### src/rtl/pipeline_reg_nslot_pkg.sv
// Shared definitions for the N-slot pipeline register: width helpers and
// latency-insensitive (valid/backpressure) handshake helpers.
package pipeline_reg_nslot_pkg;

    // Smallest r such that (1 << r) >= value; returns 0 for value <= 1.
    function automatic int clog2(input int value);
        int r;
        r = 0;
        for (int i = 0; i < 31; i++) begin
            if ((1 << i) < value) begin
                r = i + 1;
            end
        end
        return r;
    endfunction

    // Pointer width for a modulo-depth counter; never narrower than one bit.
    function automatic int ptr_width(input int depth);
        return (depth > 1) ? clog2(depth) : 1;
    endfunction

    // A token moves across an LI channel when it is valid and not backpressured.
    function automatic logic li_xfer(input logic valid, input logic bp);
        return valid & ~bp;
    endfunction

endpackage

### src/rtl/pipeline_wrap_ctr.sv
// Modulo-Depth pointer: increments on inc, wraps from Depth-1 back to 0,
// cleared by the asynchronous active-low reset.
module pipeline_wrap_ctr
    import pipeline_reg_nslot_pkg::*;
#(
    parameter int Depth = 4,
    parameter int PW    = ptr_width(Depth)
) (
    input  logic          clk,
    input  logic          resetn,
    input  logic          inc,
    output logic [PW-1:0] ptr
);

    localparam logic [PW-1:0] Last = PW'(Depth - 1);

    always_ff @(posedge clk or negedge resetn) begin
        if (!resetn) begin
            ptr <= '0;
        end else if (inc) begin
            ptr <= (ptr == Last) ? '0 : ptr + PW'(1);
        end
    end

endmodule

### src/rtl/pipeline_reg_nslot.sv
// N-slot circular-buffer pipeline register on an LI channel, with occupancy
// and almost-full status. Optional macro: PIPELINE_REG_BP_PASSTHRU_EN.
module pipeline_reg_nslot
    import pipeline_reg_nslot_pkg::*;
#(
    parameter int Width      = 8,
    parameter int Depth      = 4,
    parameter int AlmostFull = Depth - 1,
    localparam int CW        = clog2(Depth + 1),
    localparam int PW        = ptr_width(Depth)
) (
    input  logic             clk,
    input  logic             resetn,
    input  logic [Width-1:0] d,
    input  logic             d_valid,
    output logic             d_bp,
    output logic [Width-1:0] q,
    output logic             q_valid,
    input  logic             q_bp,
    output logic [CW-1:0]    count,
    output logic             almost_full
);

    localparam logic [CW-1:0] DepthC = CW'(Depth);
    localparam logic [CW-1:0] AfullC = CW'(AlmostFull);

    logic [Width-1:0] slot_q [Depth];
    logic [PW-1:0]    head;
    logic [PW-1:0]    tail;
    logic [CW-1:0]    count_q;
    logic [CW-1:0]    count_nxt;
    logic             full_q;
    logic             push;
    logic             pop;

    // Handshake: a token transfers on a channel in the cycle where its valid
    // is 1 and its bp is 0; valid and data hold steady while bp is 1, and bp
    // never depends on valid of the same channel.
    assign push = li_xfer(d_valid, d_bp);
    assign pop  = li_xfer(q_valid, q_bp);

`ifdef PIPELINE_REG_BP_PASSTHRU_EN
    // A full buffer still accepts when the head leaves in the same cycle.
    assign d_bp = full_q & q_bp;
`else
    assign d_bp = full_q;
`endif

    assign q_valid     = (count_q != '0);
    assign q           = slot_q[head];
    assign count       = count_q;
    assign almost_full = (count_q >= AfullC);

    always_comb begin
        count_nxt = count_q;
        case ({push, pop})
            2'b10:   count_nxt = count_q + CW'(1);
            2'b01:   count_nxt = count_q - CW'(1);
            default: count_nxt = count_q;
        endcase
    end

    // Count is held separately from the pointers so full and empty stay
    // unambiguous when Depth is not a power of two.
    always_ff @(posedge clk or negedge resetn) begin
        if (!resetn) begin
            count_q <= '0;
            full_q  <= 1'b0;
        end else begin
            count_q <= count_nxt;
            full_q  <= (count_nxt == DepthC);
        end
    end

    always_ff @(posedge clk or negedge resetn) begin
        if (!resetn) begin
            for (int i = 0; i < Depth; i++) begin
                slot_q[i] <= '0;
            end
        end else if (push) begin
            slot_q[tail] <= d;
        end
    end

    pipeline_wrap_ctr #(
        .Depth (Depth),
        .PW    (PW)
    ) u_head_ctr (
        .clk    (clk),
        .resetn (resetn),
        .inc    (pop),
        .ptr    (head)
    );

    pipeline_wrap_ctr #(
        .Depth (Depth),
        .PW    (PW)
    ) u_tail_ctr (
        .clk    (clk),
        .resetn (resetn),
        .inc    (push),
        .ptr    (tail)
    );

`ifndef SYNTHESIS
    always @(posedge clk) begin
        if (resetn) begin
            assert (count_q <= DepthC)
                else $error("pipeline_reg_nslot: count %0d exceeds depth %0d", count_q, Depth);
            assert (Depth >= 1 && Depth <= 256 && AlmostFull >= 1 && AlmostFull <= Depth)
                else $error("pipeline_reg_nslot: illegal Depth %0d / AlmostFull %0d", Depth, AlmostFull);
        end
    end
`endif

endmodule

### config.mk
export PLATFORM = ihp-sg13g2
export DESIGN_NAME = pipeline_reg_nslot
export DESIGN_NICKNAME = d
export VERILOG_FILES = /design/src/rtl/pipeline_reg_nslot_pkg.sv /design/src/rtl/pipeline_wrap_ctr.sv /design/src/rtl/pipeline_reg_nslot.sv
export SDC_FILE = /design/constraint.sdc
export NUM_CORES = 1
export LEC_CHECK = 0
export BUFFER_PORTS_ARGS = -buffer_cell sg13g2_buf_1
export CAP_MARGIN = 20
export CORE_MARGIN = 35
export CORE_UTILIZATION = 51
export CTS_CLUSTER_DIAMETER = 80
export DETAILED_ROUTE_END_ITERATION = 6
export PLACE_DENSITY_LB_ADDON = 0.3
export REMOVE_ABC_BUFFERS = 1
export SLEW_MARGIN = 20
export SYNTH_ARGS = -nofsm -noshare
export SYNTH_HDL_FRONTEND = slang
export SYNTH_SLANG_ARGS = --single-unit
### constraint.sdc
create_clock -name clk -period 1.18 [get_ports clk]
set_clock_uncertainty 0.2 [all_clocks]
set_input_delay 0.059 -clock clk [delete_from_list [all_inputs] [get_ports clk]]
set_output_delay 0.059 -clock clk [all_outputs]
set_load 0.03 [all_outputs]
# Yosys cells after proc, flatten, opt, wreduce, memory -nomap -nowiden
# Cells that the tools add are included.
dict set report classes {
  add_sub_neg 4
  magnitude_cmp 4
  eq_ne 5
  n_mux 9
  bitwise 6
  n_reduce_logical 2
}
# cell n
set op_table {}
lappend op_table {{32-bit bitwise mux} 1}
lappend op_table {{8-bit two-way mux} 3}
lappend op_table {{8-bit binary-select mux with 2-bit select} 1}
lappend op_table {{8-bit demux with 2-bit select} 1}
lappend op_table {{2-bit == test (second input constant)} 3}
lappend op_table {{3-bit >= comparator (second input constant)} 2}
lappend op_table {{2-bit inverter with 3-bit output} 2}
lappend op_table {{3-bit one-hot mux with 2 select lines} 1}
lappend op_table {{2-bit by 1-bit adder with 2-bit output (second input constant)} 2}
lappend op_table {{2-bit two-way mux} 2}
lappend op_table {{3-bit by 1-bit adder with 3-bit output (second input constant)} 1}
lappend op_table {{3-bit == test (second input constant)} 1}
lappend op_table {{3-bit by 2-bit >= comparator with 1-bit output (second input constant)} 1}
lappend op_table {{3-bit by 1-bit < comparator with 1-bit output (second input constant)} 1}
lappend op_table {{3-bit nonzero test} 1}
lappend op_table {{3-bit by 1-bit subtractor with 3-bit output (second input constant)} 1}
lappend op_table {{1-bit bitwise AND} 2}
lappend op_table {{2-bit by 1-bit == test with 1-bit output (second input constant)} 1}
lappend op_table {{1-bit inverter} 2}
lappend op_table {{1-bit logical AND} 1}
dict set report totals {
  regBits 40
}

# Logic depth before layout (Yosys ltp)
# Gate-level depths: netlist (run 1).
dict set report logic_depth {
  word_depth 6
  depth_mapped 5
}

# By module
# Synthesis (run 1) repeated with hierarchy kept, for this count alone.
dict set report hier_totals {
  hier_cells 126
  hier_area_um2 3340.3
}
# module n_inst cells_per_inst area_each_um2
set modules_own_cells {}
lappend modules_own_cells {pipeline_reg_nslot 1 116 3064.5}
lappend modules_own_cells {pipeline_wrap_ctr 2 5 137.9}

# Worst setup path after synthesis (run 1)
# OpenSTA, ideal clock, no wires.
dict set report synth_timing {
  path_kind {reg-to-reg}
  from {register count_q[1], in the netlist count[1]}
  to {register u_head_ctr.ptr[1]}
  setup_ns 0.128
  arrival_ns 0.905
  slack_ns -0.053
  stages_incl_launch_ff 6
  path_buffers 1
  period_less_slack_ns 1.233
  cell_sequence {dfrbpq_1 buf_2 or3_1 nor2b_1 nand2_1 xnor2_1}
}
dict set report synth_between {
  elab_chain_cells 2
}
# item line
set synth_lines {}
lappend synth_lines {{from (decl)} pipeline_reg_nslot.sv:30} ;# logic [CW-1:0] count_q;
lappend synth_lines {{from (signal assigned)} pipeline_reg_nslot.sv:70} ;# count_q <= count_nxt;
lappend synth_lines {{3-bit nonzero test} pipeline_reg_nslot.sv:49} ;# assign q_valid = (count_q != '0);
lappend synth_lines {{via q_valid} pipeline_reg_nslot.sv:18} ;# output logic q_valid,
lappend synth_lines {{1-bit bitwise AND} pipeline_reg_nslot_pkg.sv:24} ;# return valid & ~bp;
lappend synth_lines {{to (signal assigned)} pipeline_wrap_ctr.sv:21} ;# ptr <= (ptr == Last) ? '0 : ptr + PW'(1);
lappend synth_lines {{to (decl)} pipeline_wrap_ctr.sv:12} ;# output logic [PW-1:0] ptr
# The timed path passes the listed nets, and every way through them passes these cells.
# A chain may end at the register's enable or synchronous reset.

# Final worst setup path (run 1)
dict set report layout_timing {
  from {register full_q, in the netlist d_bp}
  to {register slot_q[6] in the netlist's numbering}
}
dict set report layout_between {
  elab_chain_cells 2
}
# item line
set layout_lines {}
lappend layout_lines {{from (decl)} pipeline_reg_nslot.sv:32} ;# logic full_q;
lappend layout_lines {{from (signal assigned)} pipeline_reg_nslot.sv:71} ;# full_q <= (count_nxt == DepthC);
lappend layout_lines {{1-bit inverter} pipeline_reg_nslot_pkg.sv:24}
lappend layout_lines {{1-bit bitwise AND} pipeline_reg_nslot_pkg.sv:24}
lappend layout_lines {{to (signal, indexed assignment)} pipeline_reg_nslot.sv:78} ;# slot_q[i] <= '0;
lappend layout_lines {{to (signal, indexed assignment)} pipeline_reg_nslot.sv:81} ;# slot_q[tail] <= d;
lappend layout_lines {{to (decl)} pipeline_reg_nslot.sv:27} ;# logic [Width-1:0] slot_q [Depth];
# Every way passes these cells.

==> results of run 1 <==
-- cell usage after synthesis --
cell       n
buf_1      3
xnor2_1    3
dfrbpq_1  40
nand2b_1   2
or3_1      1
nor3_1     3
nor2_1     2
a21oi_1    4
nor3_2     2
o21ai_1    4
nand3_1    3
mux2_1    32
nand2b_2   1
inv_1      3
xor2_1     3
nand4_1    2
buf_2      4
and2_1     2
a21o_1     1
nor2b_1    1
nand3b_1   1
mux4_1     8
nor2_2     2
nand2_1    1
-- power by group through the flow --
stage | clock network (mW) | logic [mW] | registers, mW
after floorplan | 0 | 1.29 | 3.07
after global placement | 0 | 1.89 | 3.01
after detailed placement | 0 | 1.94 | 3.03
after CTS | 0.577 | 2.09 | 3.01
after global routing | 0.630 | 2.28 | 3.07
final | 0.561 | 2.13 | 3.02
-- per-layer routing --
metal   part of all wire [%]  vias to the layer above
Metal5                     0                        -
Metal4                  0.36                        0
Metal3                    44                        6
Metal2                    56                      566
Metal1                     -                      634
-- worst min-delay path, stage by stage --
cell      delay, ns
buf_1          0.08
nand3b_1       0.06
buf_4          0.10
xnor2_1        0.06
-- worst max-delay path by stage --
stage	startpoint	end	slack, ns	cells past startpoint
floorplan	d_bp	slot_q[10]	-0.09	3
global placement	d_bp	slot_q[7]	0.07	4
detailed placement	d_bp	slot_q[23]	0.01	4
CTS	u_head_ctr.ptr[0]	q[5]	0.003	3
global route	u_head_ctr.ptr[0]	q[0]	-0.003	3
finish	d_bp	slot_q[6]	0.04	5
-- cell type report --
cell class | count | area share, %
repair buffers | 62 | 15.8
flip-flops and latches | 40 | 48.5
inverters | 3 | 0.403
clock buffers | 9 | 3.23
multi-input cells | 78 | 32.0
-- registers in the layout (all words and copies together), names as in the netlist --
name,cells
slot_q,32
count,3
u_head_ctr.ptr,2
u_tail_ctr.ptr,2
d_bp,1
-- cells by family (layout without fill, tap and decap cells) --
group / Yosys count / count (layout) / share of synthesized area, %
buffers and inverters: 10 / 74 / 2.23
flip-flops: 40 / 40 / 58.9
multiplexers: 40 / 40 / 26.6
AO/OA/AOI/OAI: 9 / 9 / 2.56
XOR/XNOR: 6 / 6 / 2.62
AND/OR/NAND/NOR: 23 / 23 / 7.14
-- through the flow --
| step | setup TNS [ns] | cell area, um2 |
|---|---|---|
| final | 0 | 4050 |
| after global routing | -0.00252 | 4050 |
| after CTS | 0 | 4010 |
| after detailed placement | 0 | 3660 |
| after global placement | 0 | 3660 |
| after floorplan | -1.53 | 3270 |
-- what timing repair did --
item                                   4_1_cts  5_1_grt
pin swaps                                    0        0
resized for setup                           13       10
setup buffers                                1        0
setup endpoints to repair                    9       10
endpoints found under the hold margin       37        1
==> results_dict.tcl, run 1 <==
set metrics [dict create \
    r2r-start "d_bp" \
    holdBufCountCts 10 \
    hpwlAfterDp_mm 4.52 \
    post_drt_wl_per_cell_um 30.5 \
    antenna_found_initial 0 \
    multi_input_area_um2 1300 \
    r2r_slack_ns 0.04 \
    clk_pin_slew_ns 0.04 \
    final_cells 192 \
    required_ns 1.09 \
    seqCellArea_um2 1970 \
    holdCritPathClass "in -> reg" \
    pre_cts_ws_ns 0.0125 \
    fin_nets 206 \
    cts_sinks 40 \
    seq_area_frac_synth_pct 58.9 \
    yosysUniqueCellTypes 24 \
    hold_viol 2 \
    worst-slew-pin-transition_ns 0.217 \
    cts-htree-levels 3 \
    min_to "u_tail_ctr.ptr[1]" \
    cts_made_buffers 9 \
    period_minus_slack_ns 1.14 \
    most-common-layout-cells "dfrbpq_1, buf_1, mux2_1" \
    detail_route.vias_per_cell 6.28 \
    start_util_pct 54.6 \
    arrival_ns 1.05 \
    cp_max_fo 4 \
    cts_tree "built" \
    drc_errors 0 \
    grt_use_metal2_pct 9.06 \
    total_power_mw 5.71 \
    end_kind "flip-flop" \
    critical_path_class "reg -> reg" \
    routed_wl_mm 5.86 \
    grt_most_used_layer "Metal2" \
    synth_top_area_cell "dfrbpq_1" \
    ys_warn_count 1 \
    dp_cells 172 \
    design.die.area_um2 22700 \
    cp_top_family "buffers and inverters" \
    ant_nets 0 \
    drt_first_iter_violations 88 \
    critPathSlowestCell "dfrbpq_1" \
    die_width_um 151 \
    internal_power_mw 4.23 \
    swShare_pct 26.0 \
    place_congestion 0.498 \
    grt_max_degree 9 \
    yosys_register_bits 40 \
    num_antenna_cells 0 \
    grtUsagemetal3_pct 6.04 \
    wl_metal4_um 21 \
    die-height_um 151 \
    start_kind "flip-flop" \
    grt_pass1_wl_mm 9.04 \
    grt_overflow 0 \
    wl_metal3_mm 2.56 \
    total_leakage_power_nw 160 \
    comb_power_share_pct 37.2 \
    p_sw_mw 1.48 \
    max_slew_margin_pct 91.3 \
    io_buffers 25 \
    final_common_cell "dfrbpq_1" \
    grtUsageTotal_pct 3.70 \
    hold_ws_ns -0.0253 \
    drv_cap 0 \
    rr_endpoint "slot_q[6]" \
    peakVddDrop_v 0.0147 \
    n_fill_cell 273 \
    run_status "complete, but fails checks" \
    yosysTopAreaCellShare_pct 58.9 \
    worstRegToRegCells 5 \
    timing.final.crit_share_pct 96.6 \
    grtUsagemetal4_pct 0 \
    max_stage_delay_ns 0.20 \
    syn_area_per_cell_um2 26.0 \
    cts_root_buffer "buf_4" \
    drv_fanout 0 \
    tap_cells 0 \
    fp.coreArea_um2 6100 \
    wirelength_metal2_mm 3.29 \
    rows 20 \
    hold_depth 4 \
    hold_start "d_valid" \
    cts.path.max_buffers 2 \
    crit_buf_inv 2 \
    power_density_nw_per_um2 1410 \
    fmax_mhz 877 \
    grt_pass1_vias 1359 \
    finalSetupViolCount 0 \
    setup_ws_ns 0.0403 \
    pwr-share-seq_pct 53.0 \
    finalMaxSlewViolations 0 \
    synthTopCellsByArea "dfrbpq_1, mux2_1, mux4_1" \
    clkLatencyLatePin_ns 0.22 \
    drive_gt1_share_pct 18.2 \
    pwr-share-clk_pct 9.8 \
    worstPathCellList "nand3b_1 -> buf_4 -> nor2_2 -> buf_1 -> mux2_1" \
    first_pass_iters 4 \
    violations "negative hold slack" \
    syn2layout_area_growth_pct 21.6 \
    route.vias.total 1206 \
    io_pins 26 \
    syn-instance-count 128 \
    netlist_area_um2 3330 \
    utilization_pct 66.4 \
]
(Power assumes the default switching activity.)
==> run 2: changes to the inputs <==
--- a/config.mk
+++ b/config.mk
@@ -5,6 +5,7 @@
 export SDC_FILE = /design/constraint.sdc
 export NUM_CORES = 1
 export LEC_CHECK = 0
+export ABC_AREA = 1
 export BUFFER_PORTS_ARGS = -buffer_cell sg13g2_buf_1
 export CAP_MARGIN = 20
 export CORE_MARGIN = 35
@@ -16,4 +17,5 @@
 export SLEW_MARGIN = 20
 export SYNTH_ARGS = -nofsm -noshare
 export SYNTH_HDL_FRONTEND = slang
+export SYNTH_HIERARCHICAL = 1
 export SYNTH_SLANG_ARGS = --single-unit
==> run 2 against run 1 <==
Effect of this change: the flow now finishes without violations; critical path type is now reg -> out; core utilization decreased by 1.9 points; largest power group unchanged; setup slack got worse by 0.0013 ns; via count increased by 31%.
==> results_dict.tcl, run 2 <==
set metrics [dict create \
    run_status "finished, final reports clean" \
    hold_start "slot_q[6]" \
    regMostFlops "slot_q" \
    antenna_found_initial 0 \
    hold_depth 2 \
    required_ns 0.92 \
    ys_warn_count 5 \
    comb_power_share_pct 37.0 \
    drc_errors 0 \
    route.vias.total 1582 \
    yosysMostFrequentCell "nand2_1" \
    total_power_mw 5.66 \
    detail_route.vias_per_cell 5.71 \
    fmax_mhz 876 \
    drv_fanout 0 \
    yosysTopAreaCellShare_pct 55.5 \
    internal_power_mw 3.83 \
    timing.final.crit_share_pct 96.7 \
    grt_max_degree 9 \
    clk_pin_slew_ns 0.04 \
    yosys_register_bits 40 \
    synth_ff_type "dfrbpq_1" \
    worst-slew-pin-transition_ns 0.229 \
    cts.path.max_buffers 2 \
    arrival_ns 0.88 \
    worstRegToRegCells 10 \
    min_to "slot_q[6]" \
    post_drt_wl_per_cell_um 22.9 \
    max_slew_margin_pct 90.9 \
    grtUsageTotal_pct 3.68 \
    critical_path_class "reg -> out" \
    yosysUniqueCellTypes 21 \
    cts_root_buffer "buf_4" \
    r2r-start "count[0]" \
    tns_ns 0 \
    synthTopCellsByArea "dfrbpq_1, nand2_1, o21ai_1" \
    design.die.area_um2 23500 \
    finalMaxSlewViolations 0 \
    pwr-share-clk_pct 10.2 \
    syn_area_per_cell_um2 16.3 \
    pwr-share-seq_pct 52.9 \
    dp_cells 253 \
    start_util_pct 53.6 \
    power_density_nw_per_um2 1330 \
    netlist_area_um2 3530 \
    routed_wl_mm 6.35 \
    die-height_um 153 \
    p_sw_mw 1.83 \
    swShare_pct 32.3 \
    grt_overflow 0 \
    place_congestion 0.475 \
    syn-instance-count 217 \
    cts_made_buffers 9 \
    largest_register_ffs 32 \
    num_antenna_cells 0 \
    hold_ws_ns 0.0926 \
    total_leakage_power_nw 175 \
    io_buffers 25 \
    die_width_um 153 \
    grt_pass1_wl_mm 9.76 \
    seq_area_frac_synth_pct 55.5 \
    hpwlAfterDp_mm 4.83 \
    holdCritPathClass "reg -> reg" \
    most-common-layout-cells "nand2_1, dfrbpq_1, o21ai_1" \
    fp.coreArea_um2 6590 \
    rr_endpoint "d_bp" \
    first_pass_iters 4 \
    drv_cap 0 \
    tap_cells 0 \
    syn2layout_area_growth_pct 20.3 \
    start_kind "flip-flop" \
    cts_tree "built" \
    clkLatencyLatePin_ns 0.23 \
    io_pins 26 \
    drt_first_iter_violations 99 \
    r2r_slack_ns 0.04 \
    ant_nets 0 \
    cts_sinks 40 \
    final_common_cell "nand2_1" \
    rows 21 \
    cts-htree-levels 3 \
    synth_top_area_cell "dfrbpq_1" \
    period_minus_slack_ns 1.14 \
    final_cells 277 \
    hold_viol 0 \
    fin_nets 291 \
    grt_pass1_vias 1572 \
    peakVddDrop_v 0.00725 \
    synth_common_cells "nand2_1, dfrbpq_1, o21ai_1, inv_1, a21oi_1" \
    end_kind "primary output" \
    finalSetupViolCount 0 \
    drive_gt1_share_pct 24.5 \
    rsz0062_at_grt "yes" \
    cp_max_fo 8 \
]
[run 2: cell count changes in the layout (fill, tap and decap cells not counted), moves of 4 or more]
cell,before,now
o21ai_1,4,32
nand2_1,1,49
buf_1,34,29
mux4_1,8,0
nand3_1,3,9
mux2_1,32,0
nand2_2,0,19
a22oi_1,0,8
a21oi_2,0,7
inv_1,3,17
buf_2,9,13
a21oi_1,4,9
inv_2,0,4
[run 2: cells by family after synthesis]
kind of cell,count (synthesis),synth area share (%)
buffers and inverters,35,9.09
and+or+nand+nor,83,19.4
DFF,40,55.5
AOI/OAI and AO/OA,56,14.8
xor gates and xnor gates,3,1.23
[run 2: metal layers]
layer / wire length, um / up-vias / global-route usage [%]
Metal5: 0 / - / 0
Metal3: 2640 / 28 / 5.61
Metal2: 3560 / 697 / 9.48
Metal4: 153 / 0 / 0
Metal1: - / 857 / -
[run 2: worst max-delay path by stage]
stage                       from         to  slack [ns]  cells past startpoint
6_report       u_head_ctr/ptr[0]       q[7]        0.04                      5
4_1_cts        u_head_ctr/ptr[0]       q[7]      0.0007                      5
2_1_floorplan               d_bp  slot_q[0]        -0.1                      4
3_3_place_gp            count[0]       d_bp        0.09                      8
5_1_grt        u_head_ctr/ptr[0]       q[0]       -0.04                      5
3_5_place_dp            count[0]       d_bp        0.07                      8
[run 2: area by class of cell]
class	count	area, um2
multi-input cells	142	1320
fillers	333	2340
inverters	23	143
flip-flops and latches	40	1960
repair buffers	63	699
clock buffers	9	131
[run 2: worst max-delay path, cell delays in order, from the launching register on]
cell and delay [ns]:
dfrbpq_2 0.23, inv_4 0.05, buf_8 0.08, nand2_1 0.05, a22oi_1 0.09, buf_2 0.14
[run 2: per-stage QoR]
step                      setup slack, ns  cell area, um2  utilization, %
after global placement             0.0878            3760            57.0
after global routing              -0.0404            4250            64.5
final                              0.0390            4250            64.5
after CTS                        0.000679            4100            62.3
after floorplan                   -0.0968            3350               -
after detailed placement           0.0661            3760            57.0
[run 2: power by group through the flow]
stage	sequential, mW	combinational, mW	clock, mW
after global routing	3.04	2.31	0.633
final	2.99	2.09	0.575
after detailed placement	2.97	1.83	0
after CTS	2.96	1.95	0.596
after global placement	2.96	1.80	0
after floorplan	3.01	1.12	0
[run 2: what timing repair did]
action,4_1_cts,5_1_grt
resized for setup,13,26
setup buffers,0,4
setup endpoints to repair,8,12
hold buffers,11,0
pin swaps,0,3
hold endpoints to repair,43,0
==> run 3: changes to the inputs <==
--- a/config.mk
+++ b/config.mk
@@ -14,6 +14,7 @@
 export DETAILED_ROUTE_END_ITERATION = 6
 export PLACE_DENSITY_LB_ADDON = 0.3
 export REMOVE_ABC_BUFFERS = 1
+export SETUP_SLACK_MARGIN = 0.3
 export SLEW_MARGIN = 20
 export SYNTH_ARGS = -nofsm -noshare
 export SYNTH_HDL_FRONTEND = slang
==> run 3 against run 2 <==
Effect of this change: the flow now finishes with violations (negative hold slack); cell area rose by 6.2%; fmax fell by 0.43%; final cell count rose by 4.0%; via count rose by 7.2%; sequential share of layout area fell by 2.6 points; combinational power rose by 17%; global-route usage rose by 0.14 points; non-clock buffer count rose by 11; critical path type is now reg -> reg; highest routed layer unchanged.
==> results_dict.tcl, run 3 (synthesis gave the netlist of run 2 again) <==
set metrics [dict create \
    start_util_pct 53.6 \
    io_buffers 25 \
    worstPathCellList "nor2_2 -> nand2_2 -> nand3_1 -> buf_1 -> nand3b_1 -> nand2_2 -> nand2_2 -> nor2_2" \
    worst-slew-pin-transition_ns 0.235 \
    end_kind "flip-flop" \
    period_minus_slack_ns 1.15 \
    regMostFlops "slot_q" \
    arrival_ns 1.06 \
    cp_max_fo 5 \
    tap_cells 0 \
    grtUsageTotal_pct 3.81 \
    clk_pin_slew_ns 0.04 \
    ant_nets 0 \
    io_pins 26 \
    critPathSlowestCell "dfrbpq_2" \
    largest_register_ffs 32 \
    finalSetupViolCount 0 \
    drv_fanout 0 \
    rsz0062_at_grt "yes" \
    fin_nets 302 \
    most-common-layout-cells "nand2_1, dfrbpq_1, o21ai_1" \
    setup_ws_ns 0.0341 \
    grt_pass1_vias 1625 \
    power_density_nw_per_um2 1340 \
    antenna_found_initial 0 \
    cts_tree "built" \
    finalMaxSlewViolations 0 \
    cts-htree-levels 3 \
    critical_path_class "reg -> reg" \
    place_area_um2 3760 \
    start_kind "flip-flop" \
    hold_depth 5 \
    holdCritPathClass "in -> reg" \
    die-height_um 153 \
    hold_viol 3 \
    clkLatencyLatePin_ns 0.23 \
    route.vias.total 1696 \
    drc_errors 0 \
    routed_wl_mm 6.92 \
    place_congestion 0.475 \
    required_ns 1.09 \
    holdBufCountCts 9 \
    violations "negative hold slack" \
    first_pass_iters 4 \
    timing.final.crit_share_pct 97.1 \
    drv_cap 0 \
    hpwlAfterDp_mm 4.83 \
    final_area_um2 4510 \
    fp.coreArea_um2 6590 \
    cts.path.max_buffers 2 \
    fmax_mhz 873 \
    grt_pass1_wl_mm 10.1 \
    cts_root_buffer "buf_4" \
    grt_max_degree 9 \
    die_width_um 153 \
    worstRegToRegCells 8 \
    tns_ns 0 \
    cts_sinks 40 \
    drive_gt1_share_pct 32.3 \
    cts_made_buffers 9 \
    detail_route.vias_per_cell 5.89 \
    num_antenna_cells 0 \
    peakVddDrop_v 0.00737 \
    cpMostUsedCell "nand2_2" \
    design.die.area_um2 23500 \
    max_stage_delay_ns 0.22 \
    run_status "complete, but fails checks" \
    pre_cts_ws_ns 0.0661 \
    rows 21 \
    final_common_cell "nand2_1" \
    utilization_pct 68.5 \
    grt_overflow 0 \
    max_slew_margin_pct 90.6 \
    post_drt_wl_per_cell_um 24.0 \
    total_leakage_power_nw 167 \
    hold_ws_ns -0.0704 \
    drt_first_iter_violations 125 \
    syn2layout_area_growth_pct 27.7 \
]
run 3: cell count changes in the layout (fill, tap and decap cells not counted), sizes merged:
cell,delta
dlygate4sd3,-3
buf,+13
dlygate4sd2,+1
run 3: path summary, 6_finish.rpt:
kind / from / endpoint / slack, ns
setup / recovery: count[0] / d_bp / 0.03
hold / removal: q_bp / u_head_ctr/ptr[0] / -0.07
setup reg to reg: count[0] / d_bp / 0.03
hold reg to reg: slot_q[20] / slot_q[20] / 0.09
max in group asynchronous: resetn / u_tail_ctr/ptr[0] / 0.42
min in group asynchronous: resetn / slot_q[29] / 0.09
run 3: where the power goes:
group	switching (mW)	internal, mW
Sequential	0.301	2.71
Combinational	1.34	1.10
Clock	0.298	0.279
Total	1.94	4.10
run 3: what timing repair did:
item	CTS	global route
hold endpoints to repair	42	2
pin swaps	8	7
setup buffers	8	9
setup endpoints to repair	53	71
resized for setup	49	34
run 3: routing by layer:
metal   vias to the layer above  track usage, %  routed length [um]
Metal5                        -               0                   0
Metal4                        0          0.0924                 306
Metal3                       54            5.70                2800
Metal2                      763            9.91                3810
Metal1                      879               -                   -
run 3: cell type report:
class	instances	area (um2)
sequential	40	1970
fill	310	2080
multi-input combinational	142	1340
clock buffer	9	131
inverter	23	145
timing repair buffer	74	936
run 3: worst max-delay path: cells and delay by family (launching register included):
kind	cells	cell delay (ns)
simple gates	7	0.52
buf+inv	1	0.09
flops	1	0.22
run 3: through the flow:
step / cells / power (mW) / hold slack, ns
after floorplan: 205 / 4.13 / -0.0440
after global placement: 253 / 4.76 / 0.0775
after detailed placement: 253 / 4.81 / 0.0810
after CTS: 279 / 5.76 / -0.0833
after global routing: 288 / 6.36 / -0.0759
final: 288 / 6.03 / -0.0704
